This design was run with a modified .lib file in place of the original IHP SG13G2 PDK's. Gate delays, capacitances and power were changed (see the excerpt below), so these are not the results of the original IHP SG13G2. The PDK's .lef, .gds and wire RC files are unchanged.

[src/rtl/input_port_unit_pkg.sv]
// -----------------------------------------------------------------------------
// input_port_unit_pkg
// Shared NoC definitions used by the router input ports and the switch
// allocator: destination port codes, flit type codes, head-flit field
// positions and the XY route helper.
// -----------------------------------------------------------------------------
package input_port_unit_pkg;

    // Destination codes presented to the switch allocator
    localparam logic [2:0] EMPTY          = 3'd0;
    localparam logic [2:0] OUT_X1_PORT    = 3'd1;
    localparam logic [2:0] OUT_X2_PORT    = 3'd2;
    localparam logic [2:0] OUT_Y1_PORT    = 3'd3;
    localparam logic [2:0] OUT_LOCAL_PORT = 3'd4;

    // Flit type carried in the two most significant bits
    typedef enum logic [1:0] {
        FT_BODY   = 2'b00,
        FT_HEAD   = 2'b01,
        FT_TAIL   = 2'b10,
        FT_SINGLE = 2'b11
    } flit_type_e;

    // Input port route-holding state
    typedef enum logic {
        ST_IDLE   = 1'b0,
        ST_ACTIVE = 1'b1
    } ipu_state_e;

    // Field positions as offsets below FLIT_W (bit index = FLIT_W - offset)
    localparam int TYPE_HI_OFS  = 1;
    localparam int TYPE_LO_OFS  = 2;
    localparam int DST_X_HI_OFS = 3;
    localparam int DST_X_LO_OFS = 4;
    localparam int DST_Y_OFS    = 5;

    function automatic logic is_head_type(input flit_type_e t);
        return (t == FT_HEAD) || (t == FT_SINGLE);
    endfunction

    function automatic logic is_tail_type(input flit_type_e t);
        return (t == FT_TAIL) || (t == FT_SINGLE);
    endfunction

    // Dimension-ordered routing: resolve X first, then Y, else deliver locally
    function automatic logic [2:0] xy_route(input logic [1:0] dst_x,
                                            input logic       dst_y,
                                            input logic [1:0] my_x,
                                            input logic       my_y);
        logic [2:0] r;
        if (dst_x > my_x) begin
            r = OUT_X2_PORT;
        end else if (dst_x < my_x) begin
            r = OUT_X1_PORT;
        end else if (dst_y != my_y) begin
            r = OUT_Y1_PORT;
        end else begin
            r = OUT_LOCAL_PORT;
        end
        return r;
    endfunction

endpackage

[src/rtl/noc_flit_fifo.sv]
// -----------------------------------------------------------------------------
// noc_flit_fifo
// Small circular flit buffer with read/write pointers wrapping modulo DEPTH.
// Ports:
//   clk, rst_n  clock, asynchronous active-low reset
//   wr_data     flit to store when push is high
//   push        store wr_data (caller guarantees !full)
//   pop         retire the front entry (caller guarantees !empty)
//   front       current front entry, combinational from storage
//   full/empty  occupancy flags
// -----------------------------------------------------------------------------
module noc_flit_fifo #(
    parameter int FLIT_W = 32,
    parameter int DEPTH  = 4
) (
    input  logic              clk,
    input  logic              rst_n,
    input  logic [FLIT_W-1:0] wr_data,
    input  logic              push,
    input  logic              pop,
    output logic [FLIT_W-1:0] front,
    output logic              full,
    output logic              empty
);

    localparam int PTR_W = $clog2(DEPTH);
    localparam logic [PTR_W:0] FULL_CNT = (PTR_W + 1)'(DEPTH);

    logic [FLIT_W-1:0] mem_r [DEPTH];
    logic [PTR_W-1:0]  wr_ptr_r;
    logic [PTR_W-1:0]  rd_ptr_r;
    logic [PTR_W:0]    count_r;

    // Storage, pointers and occupancy count
    always_ff @(posedge clk or negedge rst_n) begin
        if (!rst_n) begin
            for (int i = 0; i < DEPTH; i++) begin
                mem_r[i] <= '0;
            end
            wr_ptr_r <= '0;
            rd_ptr_r <= '0;
            count_r  <= '0;
        end else begin
            if (push) begin
                mem_r[wr_ptr_r] <= wr_data;
                wr_ptr_r        <= wr_ptr_r + 1'b1;
            end
            if (pop) begin
                rd_ptr_r <= rd_ptr_r + 1'b1;
            end
            case ({push, pop})
                2'b10:   count_r <= count_r + 1'b1;
                2'b01:   count_r <= count_r - 1'b1;
                default: count_r <= count_r;
            endcase
        end
    end

    assign front = mem_r[rd_ptr_r];
    assign full  = (count_r == FULL_CNT);
    assign empty = (count_r == '0);

endmodule

[src/rtl/input_port_unit.sv]
// -----------------------------------------------------------------------------
// input_port_unit
// Router input port: buffers incoming flits, computes the XY route of each
// head flit and holds it (wormhole) until the tail flit departs.
// Ports:
//   clk, rst_n   clock, asynchronous active-low reset
//   in_flit      flit from upstream link, qualified by in_valid
//   in_busy      FIFO full; upstream holds its flit
//   port_dst     held destination code for the switch allocator
//   port_dst_en  one-cycle pulse whenever port_dst changes
//   grant        crossbar consumes the front flit this cycle
//   out_flit     FIFO front flit
//   out_valid    front flit is valid and its route is held
//   err_drop     one-cycle pulse when an orphan body/tail flit is discarded
// -----------------------------------------------------------------------------
module input_port_unit
    import input_port_unit_pkg::*;
#(
    parameter int FLIT_W  = 32,
    parameter int DEPTH   = 4,
    parameter int X_COORD = 0,
    parameter int Y_COORD = 0
) (
    input  logic              clk,
    input  logic              rst_n,
    input  logic [FLIT_W-1:0] in_flit,
    input  logic              in_valid,
    output logic              in_busy,
    output logic [2:0]        port_dst,
    output logic              port_dst_en,
    input  logic              grant,
    output logic [FLIT_W-1:0] out_flit,
    output logic              out_valid,
    output logic              err_drop
);

    localparam logic [1:0] MY_X = 2'(X_COORD);
    localparam logic       MY_Y = 1'(Y_COORD);

    logic              full_s;
    logic              empty_s;
    logic              push_s;
    logic              pop_s;
    logic [FLIT_W-1:0] front_s;
    flit_type_e        front_type_s;
    logic [2:0]        route_s;

    ipu_state_e        state_r;
    logic [2:0]        port_dst_r;
    logic              port_dst_en_r;
    logic              err_drop_r;

    // A flit offered while full is not stored, even if a pop frees a slot
    assign push_s = in_valid && !full_s;

    noc_flit_fifo #(
        .FLIT_W (FLIT_W),
        .DEPTH  (DEPTH)
    ) u_fifo (
        .clk     (clk),
        .rst_n   (rst_n),
        .wr_data (in_flit),
        .push    (push_s),
        .pop     (pop_s),
        .front   (front_s),
        .full    (full_s),
        .empty   (empty_s)
    );

    // Decode the front flit's type and its XY route
    always_comb begin
        front_type_s = flit_type_e'(front_s[FLIT_W-TYPE_HI_OFS:FLIT_W-TYPE_LO_OFS]);
        route_s      = xy_route(front_s[FLIT_W-DST_X_HI_OFS:FLIT_W-DST_X_LO_OFS],
                                front_s[FLIT_W-DST_Y_OFS], MY_X, MY_Y);
    end

    // Pop on grant while a route is held; in IDLE, discard orphan body/tail flits
    always_comb begin
        pop_s = 1'b0;
        case (state_r)
            ST_IDLE: begin
                if (!empty_s && !is_head_type(front_type_s)) begin
                    pop_s = 1'b1;
                end else begin
                    pop_s = 1'b0;
                end
            end
            ST_ACTIVE: begin
                if (grant && !empty_s) begin
                    pop_s = 1'b1;
                end else begin
                    pop_s = 1'b0;
                end
            end
            default: pop_s = 1'b0;
        endcase
    end

    // Route-holding FSM with registered destination and pulse outputs
    always_ff @(posedge clk or negedge rst_n) begin
        if (!rst_n) begin
            state_r       <= ST_IDLE;
            port_dst_r    <= EMPTY;
            port_dst_en_r <= 1'b0;
            err_drop_r    <= 1'b0;
        end else begin
            port_dst_en_r <= 1'b0;
            err_drop_r    <= 1'b0;
            case (state_r)
                ST_IDLE: begin
                    if (!empty_s) begin
                        if (is_head_type(front_type_s)) begin
                            port_dst_r    <= route_s;
                            port_dst_en_r <= 1'b1;
                            state_r       <= ST_ACTIVE;
                        end else begin
                            err_drop_r <= 1'b1;
                        end
                    end
                end
                ST_ACTIVE: begin
                    // Releasing through IDLE guarantees one EMPTY cycle between packets
                    if (pop_s && is_tail_type(front_type_s)) begin
                        port_dst_r    <= EMPTY;
                        port_dst_en_r <= 1'b1;
                        state_r       <= ST_IDLE;
                    end
                end
                default: begin
                    port_dst_r <= EMPTY;
                    state_r    <= ST_IDLE;
                end
            endcase
        end
    end

    assign in_busy     = full_s;
    assign out_flit    = front_s;
    assign out_valid   = (state_r == ST_ACTIVE) && !empty_s;
    assign port_dst    = port_dst_r;
    assign port_dst_en = port_dst_en_r;
    assign err_drop    = err_drop_r;

endmodule

[config.mk]
export PLATFORM = ihp-sg13g2
export DESIGN_NAME = input_port_unit
export DESIGN_NICKNAME = d
export VERILOG_FILES = /design/src/rtl/input_port_unit_pkg.sv /design/src/rtl/noc_flit_fifo.sv /design/src/rtl/input_port_unit.sv
export SDC_FILE = /design/constraint.sdc
export NUM_CORES = 1
export LEC_CHECK = 0
export ABC_AREA = 1
export BUFFER_PORTS_ARGS = -buffer_cell sg13g2_buf_4
export CORE_MARGIN = 35
export CORE_UTILIZATION = 53
export DETAILED_ROUTE_END_ITERATION = 8
export LIB_FILES = /design/modified/sg13g2_stdcell_typ_1p20V_25C.lib
export PLACE_DENSITY = 0.78
export SETUP_SLACK_MARGIN = 0.4
export SYNTH_ARGS = -nofsm -noshare
export SYNTH_HDL_FRONTEND = slang
export SYNTH_SLANG_ARGS = --single-unit
[constraint.sdc]
create_clock -name clk -period 0.8 [get_ports clk]
set_input_delay 0.16 -clock clk [delete_from_list [all_inputs] [get_ports clk]]
set_output_delay 0.16 -clock clk [all_outputs]
set_load 0.03 [all_outputs]
[ihp-sg13g2_excerpts/config.mk]
# Excerpt of ihp-sg13g2/config.mk
# A value set with ?= is a default, which the design's own settings replace.
export DONT_USE_CELLS += \
sg13g2_lgcp_1 \
sg13g2_sighold \
sg13g2_slgcp_1 \
sg13g2_dfrbp_2
export CORE_MARGIN ?= 17.5
export PLACE_DENSITY ?= 0.65
export MIN_ROUTING_LAYER    ?= Metal2
export MAX_ROUTING_LAYER    ?= Metal5
[ihp-sg13g2_excerpts/tech.lef]
# Excerpt of ihp-sg13g2/lef/sg13g2_tech.lef
LAYER Metal1
  TYPE ROUTING ;
  DIRECTION HORIZONTAL ;
  PITCH 0.42 ;
  WIDTH 0.16 ;
END Metal1
LAYER Metal2
  TYPE ROUTING ;
  DIRECTION VERTICAL ;
  PITCH 0.48 ;
  WIDTH 0.20 ;
END Metal2
LAYER Metal3
  TYPE ROUTING ;
  DIRECTION HORIZONTAL ;
  PITCH 0.42 ;
  WIDTH 0.20 ;
END Metal3
LAYER Metal4
  TYPE ROUTING ;
  DIRECTION VERTICAL ;
  PITCH 0.48 ;
  WIDTH 0.20 ;
END Metal4
LAYER Metal5
  TYPE ROUTING ;
  DIRECTION HORIZONTAL ;
  PITCH 0.42 ;
  WIDTH 0.20 ;
END Metal5
# Excerpt of ihp-sg13g2/lef/sg13g2_stdcell.lef
SITE CoreSite
  CLASS CORE ;
  SIZE 0.48 BY 3.78 ;
END CoreSite
[ihp-sg13g2_excerpts/setRC.tcl]
# Excerpt of ihp-sg13g2/setRC.tcl
# Resistance in kohm and capacitance in pF, per um of wire. Final timing uses extracted values instead.
set_layer_rc -layer Metal2 -resistance 2.53519E-03 -capacitance 1.69121E-04
set_layer_rc -layer Metal3 -resistance 1.54329E-03 -capacitance 1.82832E-04
set_layer_rc -layer Metal4 -resistance 6.31424E-04 -capacitance 1.66454E-04
set_layer_rc -layer Metal5 -resistance 6.84051E-04 -capacitance 8.57431E-05
set_wire_rc -signal -resistance 2.07259E-03 -capacitance 1.73072E-04
set_wire_rc -clock -resistance 2.48603E-03 -capacitance 1.44812E-04
[ihp-sg13g2_excerpts/modified/cells.lib]
/* modified .lib (not the original values) */
/* Excerpt of the modified library that the flow read. Cells: for some kinds of gate, the type with
   the most instances after synthesis of run 1. Some cells of the worst setup path after synthesis
   of run 1 are included. Delay tables are given for some arcs of that path, cut to the rows and
   columns near its slews and loads. Of an arc's conditions, only those that set its delay on the
   path are kept. Further tables are examples, with their first few index points only. Other cells,
   attributes and tables are omitted. */
/* /design/modified/sg13g2_stdcell_typ_1p20V_25C.lib (modified) */
library (sg13g2_stdcell_typ_1p20V_25C) {
  delay_model : table_lookup;
  capacitive_load_unit (1,pf);
  leakage_power_unit : "1pW";
  time_unit : "1ns";
  voltage_unit : "1V";
  input_threshold_pct_fall : 50;
  input_threshold_pct_rise : 50;
  nom_voltage : 1.2;
  output_threshold_pct_fall : 50;
  output_threshold_pct_rise : 50;
  slew_lower_threshold_pct_fall : 20;
  slew_lower_threshold_pct_rise : 20;
  slew_upper_threshold_pct_fall : 80;
  slew_upper_threshold_pct_rise : 80;
  power_lut_template (POWER_7x7ds1) {
    variable_1 : input_transition_time;
    variable_2 : total_output_net_capacitance;
  }
  lu_table_template (TIMING_DELAY_7x7ds1) {
    variable_1 : input_net_transition;
    variable_2 : total_output_net_capacitance;
  }
  power_lut_template (passive_POWER_7x1ds1) {
    variable_1 : input_transition_time;
  }
  cell (sg13g2_a21oi_1) {
    area : 9.072;
    cell_leakage_power : 93.8711;
    pin (Y) {
      direction : "output";
      function : "!((A1*A2)+B1)";
      max_capacitance : 0.3;
    }
    pin (A1) {
      direction : "input";
      capacitance : 0.00289336;
    }
    pin (A2) {
      direction : "input";
      capacitance : 0.00292751;
    }
    pin (B1) {
      direction : "input";
      capacitance : 0.00276316;
    }
  }
  cell (sg13g2_a22oi_1) {
    area : 10.8486;
    pin (Y) {
      direction : "output";
      function : "!((A1*A2)+(B1*B2))";
      max_capacitance : 0.3;
      timing () {
        related_pin : "B1";
        timing_sense : negative_unate;
        timing_type : combinational;
        when : "(A1 * !A2)";
        cell_rise (TIMING_DELAY_7x7ds1) {
          index_1 ("0.0186, 0.0966");
          index_2 ("0.0234, 0.039");
          values ( \
            "0.0984282, 0.145333", \
            "0.117118, 0.164168" \
          );
        }
      }
    }
    pin (A1) {
      direction : "input";
      capacitance : 0.00297947;
    }
    pin (A2) {
      direction : "input";
      capacitance : 0.00297186;
    }
    pin (B1) {
      direction : "input";
      capacitance : 0.00291636;
    }
    pin (B2) {
      direction : "input";
      capacitance : 0.00289477;
    }
  }
  cell (sg13g2_and2_1) {
    area : 9.072;
    cell_leakage_power : 125.225;
    pin (X) {
      direction : "output";
      function : "(A*B)";
      max_capacitance : 0.3;
      timing () {
        related_pin : "A";
        timing_sense : positive_unate;
        timing_type : combinational;
        cell_rise (TIMING_DELAY_7x7ds1) {
          index_1 ("0.0186, 0.0966");
          index_2 ("0.001, 0.0234");
          values ( \
            "0.0391155, 0.0796984", \
            "0.0581074, 0.0992645" \
          );
        }
      }
    }
    pin (A) {
      direction : "input";
      capacitance : 0.00259341;
    }
    pin (B) {
      direction : "input";
      capacitance : 0.00258684;
    }
  }
  cell (sg13g2_buf_2) {
    area : 9.072;
    cell_leakage_power : 101.665;
    pin (X) {
      direction : "output";
      function : "A";
      max_capacitance : 0.6;
      timing () {
        related_pin : "A";
        timing_sense : positive_unate;
        timing_type : combinational;
        cell_rise (TIMING_DELAY_7x7ds1) {
          index_1 ("0.0186, 0.0966");
          index_2 ("0.001, 0.0468, 0.078");
          values ( \
            "0.0521435, 0.117368, 0.158069", \
            "0.0869628, 0.153192, 0.193849" \
          );
        }
      }
    }
    pin (A) {
      direction : "input";
      capacitance : 0.00280261;
    }
  }
  cell (sg13g2_buf_4) {
    area : 14.5152;
    pin (X) {
      direction : "output";
      function : "A";
      max_capacitance : 1.2;
      timing () {
        related_pin : "A";
        timing_sense : positive_unate;
        timing_type : combinational;
        cell_rise (TIMING_DELAY_7x7ds1) {
          index_1 ("0.0186, 0.0966, 0.174");
          index_2 ("0.001, 0.0936");
          values ( \
            "0.0659023, 0.136219", \
            "0.104683, 0.176099", \
            "0.132124, 0.205841" \
          );
        }
      }
    }
    pin (A) {
      direction : "input";
      capacitance : 0.0039613;
    }
  }
  cell (sg13g2_dfrbpq_1) {
    area : 48.9888;
    cell_leakage_power : 484.99;
    pin (Q) {
      direction : "output";
      function : "IQ";
      max_capacitance : 0.3;
      timing () {
        related_pin : "CLK";
        timing_sense : non_unate;
        timing_type : rising_edge;
        cell_fall (TIMING_DELAY_7x7ds1) {
          index_1 ("0.0186, 0.0966, 0.174");
          index_2 ("0.001, 0.0234");
          values ( \
            "0.0910282, 0.12338", \
            "0.113217, 0.145643", \
            "0.128134, 0.160543" \
          );
        }
      }
    }
    pin (CLK) {
      direction : "input";
      capacitance : 0.00246502;
      internal_power () {
        rise_power (passive_POWER_7x1ds1) {
          index_1 ("0.0186, 0.0966");
          values ( \
            "0.0145818, 0.0140719" \
          );
        }
      }
    }
    pin (D) {
      direction : "input";
      capacitance : 0.00126346;
    }
    pin (RESET_B) {
      direction : "input";
      capacitance : 0.00452713;
    }
    ff (IQ,IQN) {
      clear : "RESET_B'";
      clocked_on : "CLK";
      next_state : "D";
    }
  }
  cell (sg13g2_inv_1) {
    area : 5.4432;
    cell_leakage_power : 42.8422;
    pin (Y) {
      direction : "output";
      function : "!(A)";
      max_capacitance : 0.3;
      timing () {
        related_pin : "A";
        timing_sense : negative_unate;
        timing_type : combinational;
        cell_rise (TIMING_DELAY_7x7ds1) {
          index_1 ("0.0186, 0.0966");
          index_2 ("0.001, 0.0234");
          values ( \
            "0.0141896, 0.0585789", \
            "0.027485, 0.0878915" \
          );
        }
      }
    }
    pin (A) {
      direction : "input";
      capacitance : 0.00286745;
    }
  }
  cell (sg13g2_nand2_1) {
    area : 7.2576;
    cell_leakage_power : 78.8082;
    pin (Y) {
      direction : "output";
      function : "!(A*B)";
      max_capacitance : 0.3;
      timing () {
        related_pin : "A";
        timing_sense : negative_unate;
        timing_type : combinational;
        cell_fall (TIMING_DELAY_7x7ds1) {
          index_1 ("0.0186, 0.0966");
          index_2 ("0.001, 0.0234");
          values ( \
            "0.0156776, 0.0645538", \
            "0.0275242, 0.0861115" \
          );
        }
      }
      internal_power () {
        related_pin : "B";
        rise_power (POWER_7x7ds1) {
          index_1 ("0.0186, 0.0966, 0.174");
          index_2 ("0.001, 0.0234");
          values ( \
            "0.00339513, 0.00365192", \
            "0.00312961, 0.00341498", \
            "0.0033321, 0.00330765" \
          );
        }
      }
    }
    pin (A) {
      direction : "input";
      capacitance : 0.00236646;
    }
    pin (B) {
      direction : "input";
      capacitance : 0.00244206;
    }
  }
  cell (sg13g2_nor2_2) {
    area : 10.8864;
    cell_leakage_power : 131.03;
    pin (Y) {
      direction : "output";
      function : "!(A+B)";
      max_capacitance : 0.3;
      timing () {
        related_pin : "A";
        timing_sense : negative_unate;
        timing_type : combinational;
        cell_rise (TIMING_DELAY_7x7ds1) {
          index_1 ("0.0186, 0.0966, 0.174");
          index_2 ("0.001, 0.0234");
          values ( \
            "0.0279702, 0.0754041", \
            "0.044537, 0.0971976", \
            "0.0529592, 0.114118" \
          );
        }
      }
    }
    pin (A) {
      direction : "input";
      capacitance : 0.00504889;
    }
    pin (B) {
      direction : "input";
      capacitance : 0.00487576;
    }
  }
  cell (sg13g2_o21ai_1) {
    area : 9.072;
    cell_leakage_power : 119.042;
    pin (Y) {
      direction : "output";
      function : "!((A1+A2)*B1)";
      max_capacitance : 0.3;
      timing () {
        related_pin : "A1";
        timing_sense : negative_unate;
        timing_type : combinational;
        cell_rise (TIMING_DELAY_7x7ds1) {
          index_1 ("0.0186, 0.0966, 0.174");
          index_2 ("0.001, 0.0234, 0.039");
          values ( \
            "0.0594889, 0.199028, 0.294576", \
            "0.08486, 0.227868, 0.323668", \
            "0.101357, 0.252551, 0.348701" \
          );
        }
      }
      internal_power () {
        related_pin : "B1";
        rise_power (POWER_7x7ds1) {
          index_1 ("0.0186, 0.0966, 0.174");
          index_2 ("0.001, 0.0234");
          values ( \
            "0.00201958, 0.00263202", \
            "0.00183669, 0.00235055", \
            "0.00201351, 0.00217805" \
          );
        }
      }
    }
    pin (A1) {
      direction : "input";
      capacitance : 0.00370871;
    }
    pin (A2) {
      direction : "input";
      capacitance : 0.00367466;
    }
    pin (B1) {
      direction : "input";
      capacitance : 0.00353059;
    }
  }
  cell (sg13g2_xnor2_1) {
    area : 14.5152;
    cell_leakage_power : 122.703;
    pin (Y) {
      direction : "output";
      function : "!(A^B)";
      max_capacitance : 0.3;
      timing () {
        related_pin : "A";
        timing_sense : non_unate;
        timing_type : combinational;
        cell_rise (TIMING_DELAY_7x7ds1) {
          index_1 ("0.0186, 0.0966");
          index_2 ("0.001, 0.0234");
          values ( \
            "0.0293739, 0.100664", \
            "0.0442464, 0.118035" \
          );
        }
      }
    }
    pin (A) {
      direction : "input";
      capacitance : 0.00680237;
    }
    pin (B) {
      direction : "input";
      capacitance : 0.00615686;
    }
  }
}
The following results are with the modified .lib, not the original.
== The excerpt's cells in the synthesized netlist of run 1 ==
{| class="wikitable"
|+ Instances and area
! cell type !! number !! area of all instances (um^2)
|-
| nand2_1 || 212 || 1538.6
|-
| dfrbpq_1 || 141 || 6907.4
|-
| o21ai_1 || 129 || 1170.3
|-
| a21oi_1 || 59 || 535.2
|-
| inv_1 || 46 || 250.4
|-
| a22oi_1 || 29 || 314.6
|-
| buf_2 || 19 || 172.4
|-
| buf_4 || 13 || 188.7
|-
| xnor2_1 || 3 || 43.5
|-
| and2_1 || 3 || 27.2
|-
| nor2_2 || 1 || 10.9
|-
| types not in the excerpt (12) || 57 || 883.6
|-
| total || 712 || 12042.9
|}

== Cell delays on the worst setup path before layout of run 1 ==
No wires, ideal clock.

* Path type: reg-to-output
* Clock arrival at the launching flip-flop: 0.0000 ns

{| class="wikitable"
|+ Arcs
! cell type !! timing arc !! edges !! input transition (ns) !! fanout !! output load (pF) !! arc delay (ns)
|-
| dfrbpq_1 || CLK -> Q || rise -> fall || 0.0000 || 3 || 0.0089 || 0.0972
|-
| inv_1 || A -> Y || fall -> rise || 0.0220 || 2 || 0.0052 || 0.0233
|-
| buf_2 || A -> X || rise -> rise || 0.0207 || 10 || 0.0264 || 0.0893
|-
| buf_4 || A -> X || rise -> rise || 0.0600 || 10 || 0.0262 || 0.1058
|-
| buf_2 || A -> X || rise -> rise || 0.0414 || 10 || 0.0284 || 0.1016
|-
| nand2_1 || A -> Y || rise -> fall || 0.0640 || 1 || 0.0028 || 0.0269
|-
| a22oi_1 || B1 -> Y || fall -> rise || 0.0193 || 1 || 0.0300 || 0.1184
|}

* Arrival time: 0.5626 ns
* Data required time: 0.6400 ns
* Setup slack: 0.0774 ns

The following results are with the modified .lib, not the original.
==> reports/results.ini, run 1 <==
[status]
status=finished with violations
violations=hold timing, fanout limit, setup timing

[logic_synthesis]
syn_area_per_cell_sq_um=16.92
synthesis.yosys.warnings=1
postSynthRegisterBits=141
synth.net_count=748
synth_cell_types=23
synth.cell_area_sq_um=12040
ys_seq_area_share_pct=57.36
syn_inst=712

[timing]
fmaxAchievable_ghz=0.9057
number_of_max_fanout_violations_in_the_final_report=1
finalSetupViolCount=54
maxSlewHeadroom_pct=92.43
timing.final.crit_share_pct=138.0
slew_viol_final=0
finalWorstSetupSlack_ns=-0.3041
setup-tns-final_ns=-9.191
worst-slew-pin-transition_ns=0.1897
worst_clock_skew_ns=0.01307
layout_min_cycle_time_ns=1.104
hold_viol=5
grt_setup_unrepaired=yes
fin_worst_hold_slack_ns=-0.01111

[detailed_routing]
drt_pass1_iterations=4
viasPerCell=7.514
route.detailed.wl_per_inst_um=41.67
detailedRoute.firstIterationViolations=726
antenna_left=0
via_count=7086
post-route-drc-count=0
detail_route.wirelength_um=39300

[clocking]
tritoncts=built
cts_made_buffers=49
clock_latency_ns=0.36
clkTransAtPathRegs_ns=0.03
clock_tree.htree_level_count=5
clock_tree.buffer_depth=3
cts.root.buffer_cell=sg13g2_buf_8
clock-sinks=141

[worst_setup_path]
wp_data_arrival_ns=0.94
path_delay_family=buffers and inverters
path_max_fanout=8
timing.critical_path.mode_cell=sg13g2_buf_8
worstSetupEndpointType=primary output
type_of_element_launching_the_critical_path=flop
cell_by_cell_trace_of_the_critical_path=buf_8, buf_16, a21oi_2, a22oi_1, buf_8
critical_path.max_stage_delay_ns=0.18
critical_path.reg2reg.endpoint=u_fifo.mem_r[38]
r2r_setup_slack_ns=-0.05
timing.critical_path.slowest_stage_cell=sg13g2_dfrbpq_2
worstReg2RegStart=u_fifo.count_r[1]
crit_buf_inv=3
cp.required_ns=0.64
criticalPathCategory=flop to primary output
worstRegToRegCells=10

[grt]
vias_in_the_first_global_route=6427
largest_net_degree_at_the_start_of_global_routing=17
grt_usage_pct=8.937
grt_first_pass_wirelength_um=49410
overflow_left_after_global_routing=0
grt_antenna_before_repair=0

[final_layout]
syn_to_final_growth_pct=52.38
final.fill_count=619
num_antenna_cells=0
layout_commonest_cell=sg13g2_nand2_1
layout-drive-gt1-share_pct=34.15
mostFrequentLayoutCells=183 x sg13g2_nand2_1, 133 x sg13g2_dfrbpq_1, 129 x sg13g2_o21ai_1
design.final.nets=968

[power]
ir_drop_mv=31.47
power_density_normalized_to_cell_area_nw_per_um2=2908
p_leak_nw=333.5

[place]
place_ws_ns=-0.03002
place.detailed.hpwl_um=18110
place.gp.congestion=0.5095
place.port_buffers=74

[worst_hold_path]
whs_path_depth=3
min_from=in_flit[12]
hold_path_end=u_fifo.mem_r[12]
min_path_type=input pin to flop

[die]
floorplan.initialDensity_pct=54.38
row_count=39
io-pin-count=75
core_box_area_sq_um=22150
taps=0
design.die.area_sq_um=48730
die_x_um=220.7
die_h_um=220.7

[flow_run]
max_cap_violations=0

[where the power goes]
part,total [mW],internal [mW],switching (mW)
Sequential,20.1,18.6,1.56
Clock,11.0,8.08,2.93
Combinational,22.2,13.2,9.06
Total,53.4,39.8,13.6
[layout make-up]
type	count	area (sq um)	area share, %
sequential	141	6922	37.72
timing repair buffer	219	5276	28.75
inverter	48	317.5	1.730
clock buffer	62	1600	8.720
multi-input combinational	473	4237	23.08
[worst max path at each step]
stage,start,to,slack (ns),depth (start not counted)
final,u_fifo.rd_ptr_r[0],out_flit[15],-0.30,5
after global routing,u_fifo.rd_ptr_r[0],out_flit[15],-0.37,5
after CTS,u_fifo.rd_ptr_r[0],out_flit[15],-0.26,6
after detailed placement,in_valid,u_fifo.mem_r[16],-0.03,7
after global placement,in_valid,u_fifo.mem_r[1],-0.003,7
after floorplan,u_fifo.rd_ptr_r[0],out_flit[0],0.17,6
[cells in the mapped netlist (all sizes together)]
cell type | n | area, sq um
nand2 | 215 | 1571
nand4 | 1 | 10.89
inv | 48 | 268.5
nand3 | 18 | 163.3
buf | 50 | 872.7
and2 | 3 | 27.22
o21ai | 129 | 1170
nor2 | 2 | 18.14
xor2 | 1 | 14.52
nand2b | 11 | 99.79
a21oi | 59 | 535.2
a21o | 1 | 12.70
xnor2 | 3 | 43.55
nand3b | 1 | 12.70
dfrbpq | 141 | 6907
a22oi | 29 | 314.6
[repair_timing]
item / 4_1_cts / 5_1_grt
gates resized for setup: 222 / 91
hold endpoints to repair: 106 / 18
setup endpoints to repair: 180 / 180
setup buffers: 23 / 20
pin swaps: 41 / 50
[per-layer routing]
layer / up-vias / wire (um) / GRT usage [%]
Metal5: - / 84 / 0
Metal1: 2935 / - / -
Metal2: 3491 / 19410 / 23.71
Metal4: 9 / 5438 / 1.391
Metal3: 651 / 14370 / 12.05
[worst register-to-register path: stages (launching register included)]
cell and delay [ns]:
sg13g2_dfrbpq_2 0.11, sg13g2_nor2_2 0.04, sg13g2_nand2_2 0.02, sg13g2_nand2_2 0.04, sg13g2_inv_4 0.03, sg13g2_nand3_1 0.08
sg13g2_buf_2 0.10, sg13g2_buf_4 0.07, sg13g2_buf_8 0.07, sg13g2_buf_8 0.07, sg13g2_o21ai_1 0.13
[kinds of logic (layout without fill, tap and decap cells)]
logic type | after synthesis | in the layout | synth area share (%)
AOI/OAI and AO/OA | 218 | 218 | 16.88
xor gates and xnor gates | 4 | 4 | 0.4821
buffers and inverters | 98 | 329 | 9.477
DFF | 141 | 141 | 57.36
and+or+nand+nor | 251 | 251 | 15.80
[through the flow]
stage / std cells / total power [mW] / utilization, % / hold WS [ns] / area, sq um
global placement: 838 / 31.57 / 60.24 / 0.1515 / 13340
CTS: 923 / 48.38 / 78.00 / -0.02457 / 17280
finish: 943 / 53.37 / 82.86 / -0.01111 / 18350
floorplan: 712 / 29.53 / - / 0.1498 / 12810
global route: 943 / 54.70 / 82.86 / -0.02840 / 18350
detailed placement: 838 / 31.98 / 60.24 / 0.1542 / 13340
[flip-flops by register name, summed over array words and instances, names as in the netlist]
name,cells
u_fifo.count_r,3
err_drop,1
u_fifo.rd_ptr_r,2
u_fifo.mem_r,128
port_dst_en,1
u_fifo.wr_ptr_r,2
state_r,1
port_dst,3
Note: power is estimated with default switching activity, not from simulation.
==> run 2: changes to the inputs <==
--- a/config.mk
+++ b/config.mk
@@ -8,10 +8,10 @@
 export ABC_AREA = 1
 export BUFFER_PORTS_ARGS = -buffer_cell sg13g2_buf_4
 export CORE_MARGIN = 35
-export CORE_UTILIZATION = 53
+export CORE_UTILIZATION = 58
 export DETAILED_ROUTE_END_ITERATION = 8
 export LIB_FILES = /design/modified/sg13g2_stdcell_typ_1p20V_25C.lib
-export PLACE_DENSITY = 0.78
+export PLACE_DENSITY = 0.82
 export SETUP_SLACK_MARGIN = 0.4
 export SYNTH_ARGS = -nofsm -noshare
 export SYNTH_HDL_FRONTEND = slang
==> constraint.sdc (replaced) <==
create_clock -name clk -period 1.2 [get_ports clk]
set_input_delay 0.24 -clock clk [delete_from_list [all_inputs] [get_ports clk]]
set_output_delay 0.24 -clock clk [all_outputs]
set_load 0.03 [all_outputs]
The following results are with the modified .lib, not the original.
==> run 2 against run 1 <==
Effect of this change: the flow finishes with violations (fanout limit); combinational power decreased by 43%; sequential power shrank 33%; hold slack gained 0.057 ns; worst setup slack gained 0.31 ns; clock skew about the same; clock power down 34%; core utilization shrank 0.18 points; final area decreased by 9.3%; sequential share of layout area up 3.9 points; non-clock buffer count down 1; die area down 5.9%; critical endpoint is now out_flit[24]; largest cell class unchanged.
==> reports/results.ini, run 2 (synthesis results as in run 1) <==
[clocking]
clock-sinks=141
clock_latency_ns=0.36
clock_tree.htree_level_count=5
clock_tree.buffer_depth=3
clkTransAtPathRegs_ns=0.03
cts_made_buffers=49
cts.hold.buffers_added=0
cts.root.buffer_cell=sg13g2_buf_8
tritoncts=built

[worst_setup_path]
criticalPathCategory=flop to primary output
crit_buf_inv=4
wp_data_arrival_ns=0.95
cell_by_cell_trace_of_the_critical_path=inv_8, buf_8, buf_8, nand2_1, a22oi_1, buf_8
cp.required_ns=0.96
path_max_fanout=8
timing.critical_path.mode_cell=sg13g2_buf_8
path_delay_family=buffers and inverters
worstSetupEndpointType=primary output
timing.critical_path.slowest_stage_cell=sg13g2_dfrbpq_2
type_of_element_launching_the_critical_path=flop
critical_path.max_stage_delay_ns=0.16

[timing]
worst-slew-pin-transition_ns=0.2400
fmaxAchievable_ghz=0.8391
worst_clock_skew_ns=0.01286
layout_min_cycle_time_ns=1.192
finalSetupViolCount=0
hold_viol=0
grt_setup_unrepaired=yes
number_of_max_fanout_violations_in_the_final_report=1
timing.final.crit_share_pct=99.31
slew_viol_final=0
maxSlewHeadroom_pct=90.43

[detailed_routing]
drt_pass1_iterations=5
detail_route.wirelength_um=34350
via_count=6865
antenna_left=0
post-route-drc-count=0
route.detailed.wl_per_inst_um=36.46
detailedRoute.firstIterationViolations=629
viasPerCell=7.288

[power]
p_leak_nw=293.7
p_total_mw=33.19
power_density_normalized_to_cell_area_nw_per_um2=1993
ir_drop_mv=94.10

[final_layout]
design.final.nets=967
max_reg_flops=128
syn_to_final_growth_pct=38.26
layout_commonest_cell=sg13g2_nand2_1
seqCellArea_sq_um=6922
layout-drive-gt1-share_pct=28.87
multi_input_area_sq_um=4235
mostFrequentLayoutCells=192 x sg13g2_nand2_1, 133 x sg13g2_dfrbpq_1, 129 x sg13g2_o21ai_1
num_antenna_cells=0
largest-register=u_fifo.mem_r
final.fill_count=593
design_area_sq_um=16650
layout.core_utilization_pct=82.68

[place]
placement.cell_area_sq_um=13020
place.gp.congestion=0.5238
place.detailed.hpwl_um=17670
place.port_buffers=74

[grt]
grt_first_pass_wirelength_um=43010
grt_antenna_before_repair=0
grt_usage_pct=8.151
vias_in_the_first_global_route=6082
largest_net_degree_at_the_start_of_global_routing=17
overflow_left_after_global_routing=0

[status]
status=finished with violations
violations=fanout limit

[die]
floorplan.initialDensity_pct=59.80
die_h_um=214.1
core_box_area_sq_um=20140
die_x_um=214.1
io-pin-count=75
row_count=37
design.die.area_sq_um=45840
taps=0

[worst_hold_path]
min_path_type=input pin to asynchronous set/reset pin

[flow_run]
max_cap_violations=0

==> run 2: worst paths after layout <==
kind                                          from           endpoint  slack [ns]  cells after the start
worst max-delay path            u_fifo.rd_ptr_r[0]       out_flit[24]       0.008                      6
worst min-delay path                         rst_n  u_fifo.mem_r[119]        0.05                      1
worst max register to register   u_fifo.count_r[0]        port_dst[2]        0.22                     17
worst min register to register    u_fifo.mem_r[84]   u_fifo.mem_r[84]        0.17                      2
max in group asynchronous                    rst_n   u_fifo.mem_r[24]        0.68                      3
min in group clk                       in_flit[22]   u_fifo.mem_r[86]        0.07                      3
==> run 2: timing repair <==
item	CTS	global route
setup buffers	18	29
gates resized for setup	126	134
pin swaps	16	42
endpoints found under the setup margin	122	135
cloned	0	0
==> run 2: cell type report <==
cell class / count / area share (%)
Inverter: 48 / 1.841
Multi-Input combinational cell: 473 / 25.43
Clock buffer: 62 / 9.599
Sequential cell: 141 / 41.57
Timing Repair Buffer: 218 / 21.56
==> run 2: where the power goes <==
part	switching, mW	internal [mW]
Combinational	5.46	7.12
Clock	1.88	5.38
Sequential	0.987	12.4
Total	8.32	24.9
==> run 2: through the flow <==
step                      hold WS, ns  setup TNS (ns)  worst slack [ns]  std cells
final                         0.04574               0          0.008289        942
after global routing        -0.004200         -0.1671          -0.03123        942
after CTS                     0.03083               0           0.05995        913
after detailed placement       0.1510               0            0.2131        833
after global placement         0.1500               0            0.2469        833
after floorplan                0.1533               0            0.4009        712
==> run 2: layer usage <==
metal | vias up | track usage [%] | wire [um]
Metal5 | - | 0 | 105
Metal4 | 23 | 0.7061 | 4429
Metal3 | 574 | 11.89 | 13190
Metal2 | 3328 | 21.06 | 16620
Metal1 | 2940 | - | -
==> run 3: changes to the inputs <==
--- a/config.mk
+++ b/config.mk
@@ -5,13 +5,14 @@
 export SDC_FILE = /design/constraint.sdc
 export NUM_CORES = 1
 export LEC_CHECK = 0
-export ABC_AREA = 1
 export BUFFER_PORTS_ARGS = -buffer_cell sg13g2_buf_4
+export CELL_PAD_IN_SITES_DETAIL_PLACEMENT = 2
+export CELL_PAD_IN_SITES_GLOBAL_PLACEMENT = 2
 export CORE_MARGIN = 35
-export CORE_UTILIZATION = 58
+export CORE_UTILIZATION = 45
 export DETAILED_ROUTE_END_ITERATION = 8
 export LIB_FILES = /design/modified/sg13g2_stdcell_typ_1p20V_25C.lib
-export PLACE_DENSITY = 0.82
+export PLACE_DENSITY_LB_ADDON = 0.1
 export SETUP_SLACK_MARGIN = 0.4
 export SYNTH_ARGS = -nofsm -noshare
 export SYNTH_HDL_FRONTEND = slang
The following results are with the modified .lib, not the original.
==> run 3 against run 2 <==
Effect of this change: critical path type unchanged; clock power fell by 1%; first-iteration DRC count fell by 82%; the run still ends with fanout limit unresolved; wire length fell by 27%; global-route usage fell by 2.1 points; sequential power rose by 3%; synthesized cell count fell by 45%.
==> reports/results.ini, run 3 <==
[status]
status=finished with violations
violations=fanout limit

[die]
taps=0
floorplan.initialDensity_pct=46.65
row_count=41
die_x_um=230.5
design.die.area_sq_um=53130
io-pin-count=75
core_box_area_sq_um=24850
die_h_um=230.5

[grt]
vias_in_the_first_global_route=4612
overflow_left_after_global_routing=0
grt_antenna_before_repair=0
grt_usage_pct=6.070
largest_net_degree_at_the_start_of_global_routing=17
grt_first_pass_wirelength_um=36870

[place]
place.gp.congestion=0.4986
place.detailed.hpwl_um=16620
placement.cell_area_sq_um=12820
place.port_buffers=74

[logic_synthesis]
synthesis.yosys.warnings=1
syn_inst=389
ys_seq_area_share_pct=59.60
synth.cell_area_sq_um=11590
postSynthRegisterBits=141
synth.net_count=425
post_synth_main_area_contributors=sg13g2_dfrbpq_1 60%, sg13g2_mux2_1 21%, sg13g2_mux4_1 10%, sg13g2_buf_8 3.3%, sg13g2_buf_4 0.63%
syn_area_per_cell_sq_um=29.80
yosys_most_used_dff=sg13g2_dfrbpq_1
synth_top_area_share_pct=59.60
synth.largest_area_cell=sg13g2_dfrbpq_1
synth_common_cells=141 x sg13g2_dfrbpq_1, 132 x sg13g2_mux2_1, 31 x sg13g2_mux4_1
synth_cell_types=30
synth.most_common_cell=sg13g2_dfrbpq_1

[worst_setup_path]
type_of_element_launching_the_critical_path=flop
path_delay_family=buffers and inverters
timing.critical_path.mode_cell=sg13g2_buf_16
r2r_setup_slack_ns=0.34
cp.required_ns=0.96
worst_setup_path_startpoint=u_fifo.rd_ptr_r[0]
timing.critical_path.slowest_stage_cell=sg13g2_mux4_1
worstRegToRegCells=7
critical_path.reg2reg.endpoint=port_dst[0]
criticalPathCategory=flop to primary output
wp_data_arrival_ns=0.93
end_point_of_the_critical_path=out_flit[29]
timing.critical_path.depth=4
path_max_fanout=6
worstSetupEndpointType=primary output
worstReg2RegStart=u_fifo.rd_ptr_r[0]
crit_buf_inv=3
critical_path.max_stage_delay_ns=0.17
cell_by_cell_trace_of_the_critical_path=buf_16, buf_16, mux4_1, buf_4

[timing]
hold_viol=0
fmaxAchievable_ghz=0.8551
finalSetupViolCount=0
timing.final.crit_share_pct=97.46
grt_setup_unrepaired=yes
worst-slew-pin-transition_ns=0.2437
fin_worst_hold_slack_ns=0.03314
slew_viol_final=0
setup-tns-final_ns=0
layout_min_cycle_time_ns=1.169
number_of_max_fanout_violations_in_the_final_report=1
worst_clock_skew_ns=0.009189
maxSlewHeadroom_pct=90.28

[final_layout]
max_reg_flops=128
design.final.nets=618
layout.core_utilization_pct=62.06
largest-register=u_fifo.mem_r
layout-drive-gt1-share_pct=32.55
design_area_sq_um=15420
syn_to_final_growth_pct=33.03
mostFrequentLayoutCells=132 x sg13g2_mux2_1, 132 x sg13g2_dfrbpq_1, 68 x sg13g2_buf_8
final.fill_count=1182
num_antenna_cells=0
multi_input_area_sq_um=4111
seqCellArea_sq_um=6924

[power]
ir_drop_mv=27.00
p_leak_nw=478.1
power_density_normalized_to_cell_area_nw_per_um2=2152

[detailed_routing]
antenna_left=0
viasPerCell=6.722
route.detailed.wl_per_inst_um=42.13
via_count=3986
drt_pass1_iterations=4
wl_metal3_um=10680
detail_route.wirelength_um=24980
routedLengthmetal2_um=14280
detailedRoute.firstIterationViolations=116
post-route-drc-count=0
route.metal4.wl_um=19

[clocking]
cts_made_buffers=49
clock_latency_ns=0.36
cts.root.buffer_cell=sg13g2_buf_8
tritoncts=built
clkTransAtPathRegs_ns=0.02
cts.hold.buffers_added=0
clock-sinks=141
clock_tree.buffer_depth=3
clock_tree.htree_level_count=5

[flow_run]
max_cap_violations=0

[worst_hold_path]
min_path_type=input pin to flop

[run 3: cell types whose count changed in the layout (fill, tap and decap cells not counted), moves of 23 or more]
| cell | delta |
|---|---|
| sg13g2_a21oi_2 | -29 |
| sg13g2_buf_1 | -25 |
| sg13g2_a22oi_1 | -25 |
| sg13g2_mux2_1 | +132 |
| sg13g2_nand2_1 | -190 |
| sg13g2_mux4_1 | +31 |
| sg13g2_inv_1 | -30 |
| sg13g2_a21oi_1 | -27 |
| sg13g2_buf_8 | -32 |
| sg13g2_o21ai_1 | -124 |
| sg13g2_nand2_2 | -23 |
[run 3: worst min path at each step]
stage / from / end / slack, ns / depth (start not counted)
3_5_place_dp: u_fifo.count_r[1] / u_fifo.count_r[1] / 0.18 / 1
3_3_place_gp: state_r / err_drop / 0.17 / 1
2_1_floorplan: u_fifo.count_r[1] / u_fifo.count_r[1] / 0.16 / 1
6_report: in_flit[14] / u_fifo.mem_r[78] / 0.03 / 2
4_1_cts: in_flit[14] / u_fifo.mem_r[78] / 0.0009 / 2
5_1_grt: in_flit[20] / u_fifo.mem_r[20] / 0.004 / 2
[run 3: layout make-up]
| type | instances | area share [%] |
|---|---|---|
| timing repair buffer | 170 | 17.75 |
| multi-input combinational | 211 | 26.67 |
| sequential | 141 | 44.90 |
| inverter | 9 | 0.3177 |
| clock buffer | 62 | 10.37 |
[run 3: logic make-up after synthesis]
family,Yosys count,share of synthesized area [%]
DFF,141,59.60
xor gates and xnor gates,5,0.6262
and+or+nand+nor,29,2.473
muxes,163,30.86
AOI/OAI and AO/OA,14,1.282
buffers and inverters,37,5.166
[run 3: routing by layer]
layer / part of all wire [%] / global-route usage [%]
Metal3: 43 / 9.669
Metal5: 0 / 0
Metal4: 0.076 / 0
Metal2: 57 / 15.16
[run 3: what timing repair did]
action / CTS / global route
setup buffers: 17 / 10
pin swaps: 4 / 7
hold endpoints to repair: 0 / 0
cloned: 0 / 0
gates resized for setup: 46 / 42
setup endpoints to repair: 142 / 150
[run 3: power by group]
part	switching, mW	total [mW]	internal [mW]
registers	1.02	13.8	12.8
clock network	1.78	7.15	5.37
logic	3.84	12.3	8.41
total	6.63	33.2	26.5
[run 3: metrics by stage]
| step | worst slack [ns] | cells | power, mW |
|---|---|---|---|
| 6_report | 0.03051 | 593 | 33.18 |
| 5_1_grt | -0.03426 | 593 | 34.29 |
| 4_1_cts | 0.01062 | 583 | 32.38 |
| 3_5_place_dp | 0.1762 | 504 | 24.23 |
| 3_3_place_gp | 0.1720 | 504 | 24.06 |
| 2_1_floorplan | 0.3901 | 389 | 21.41 |
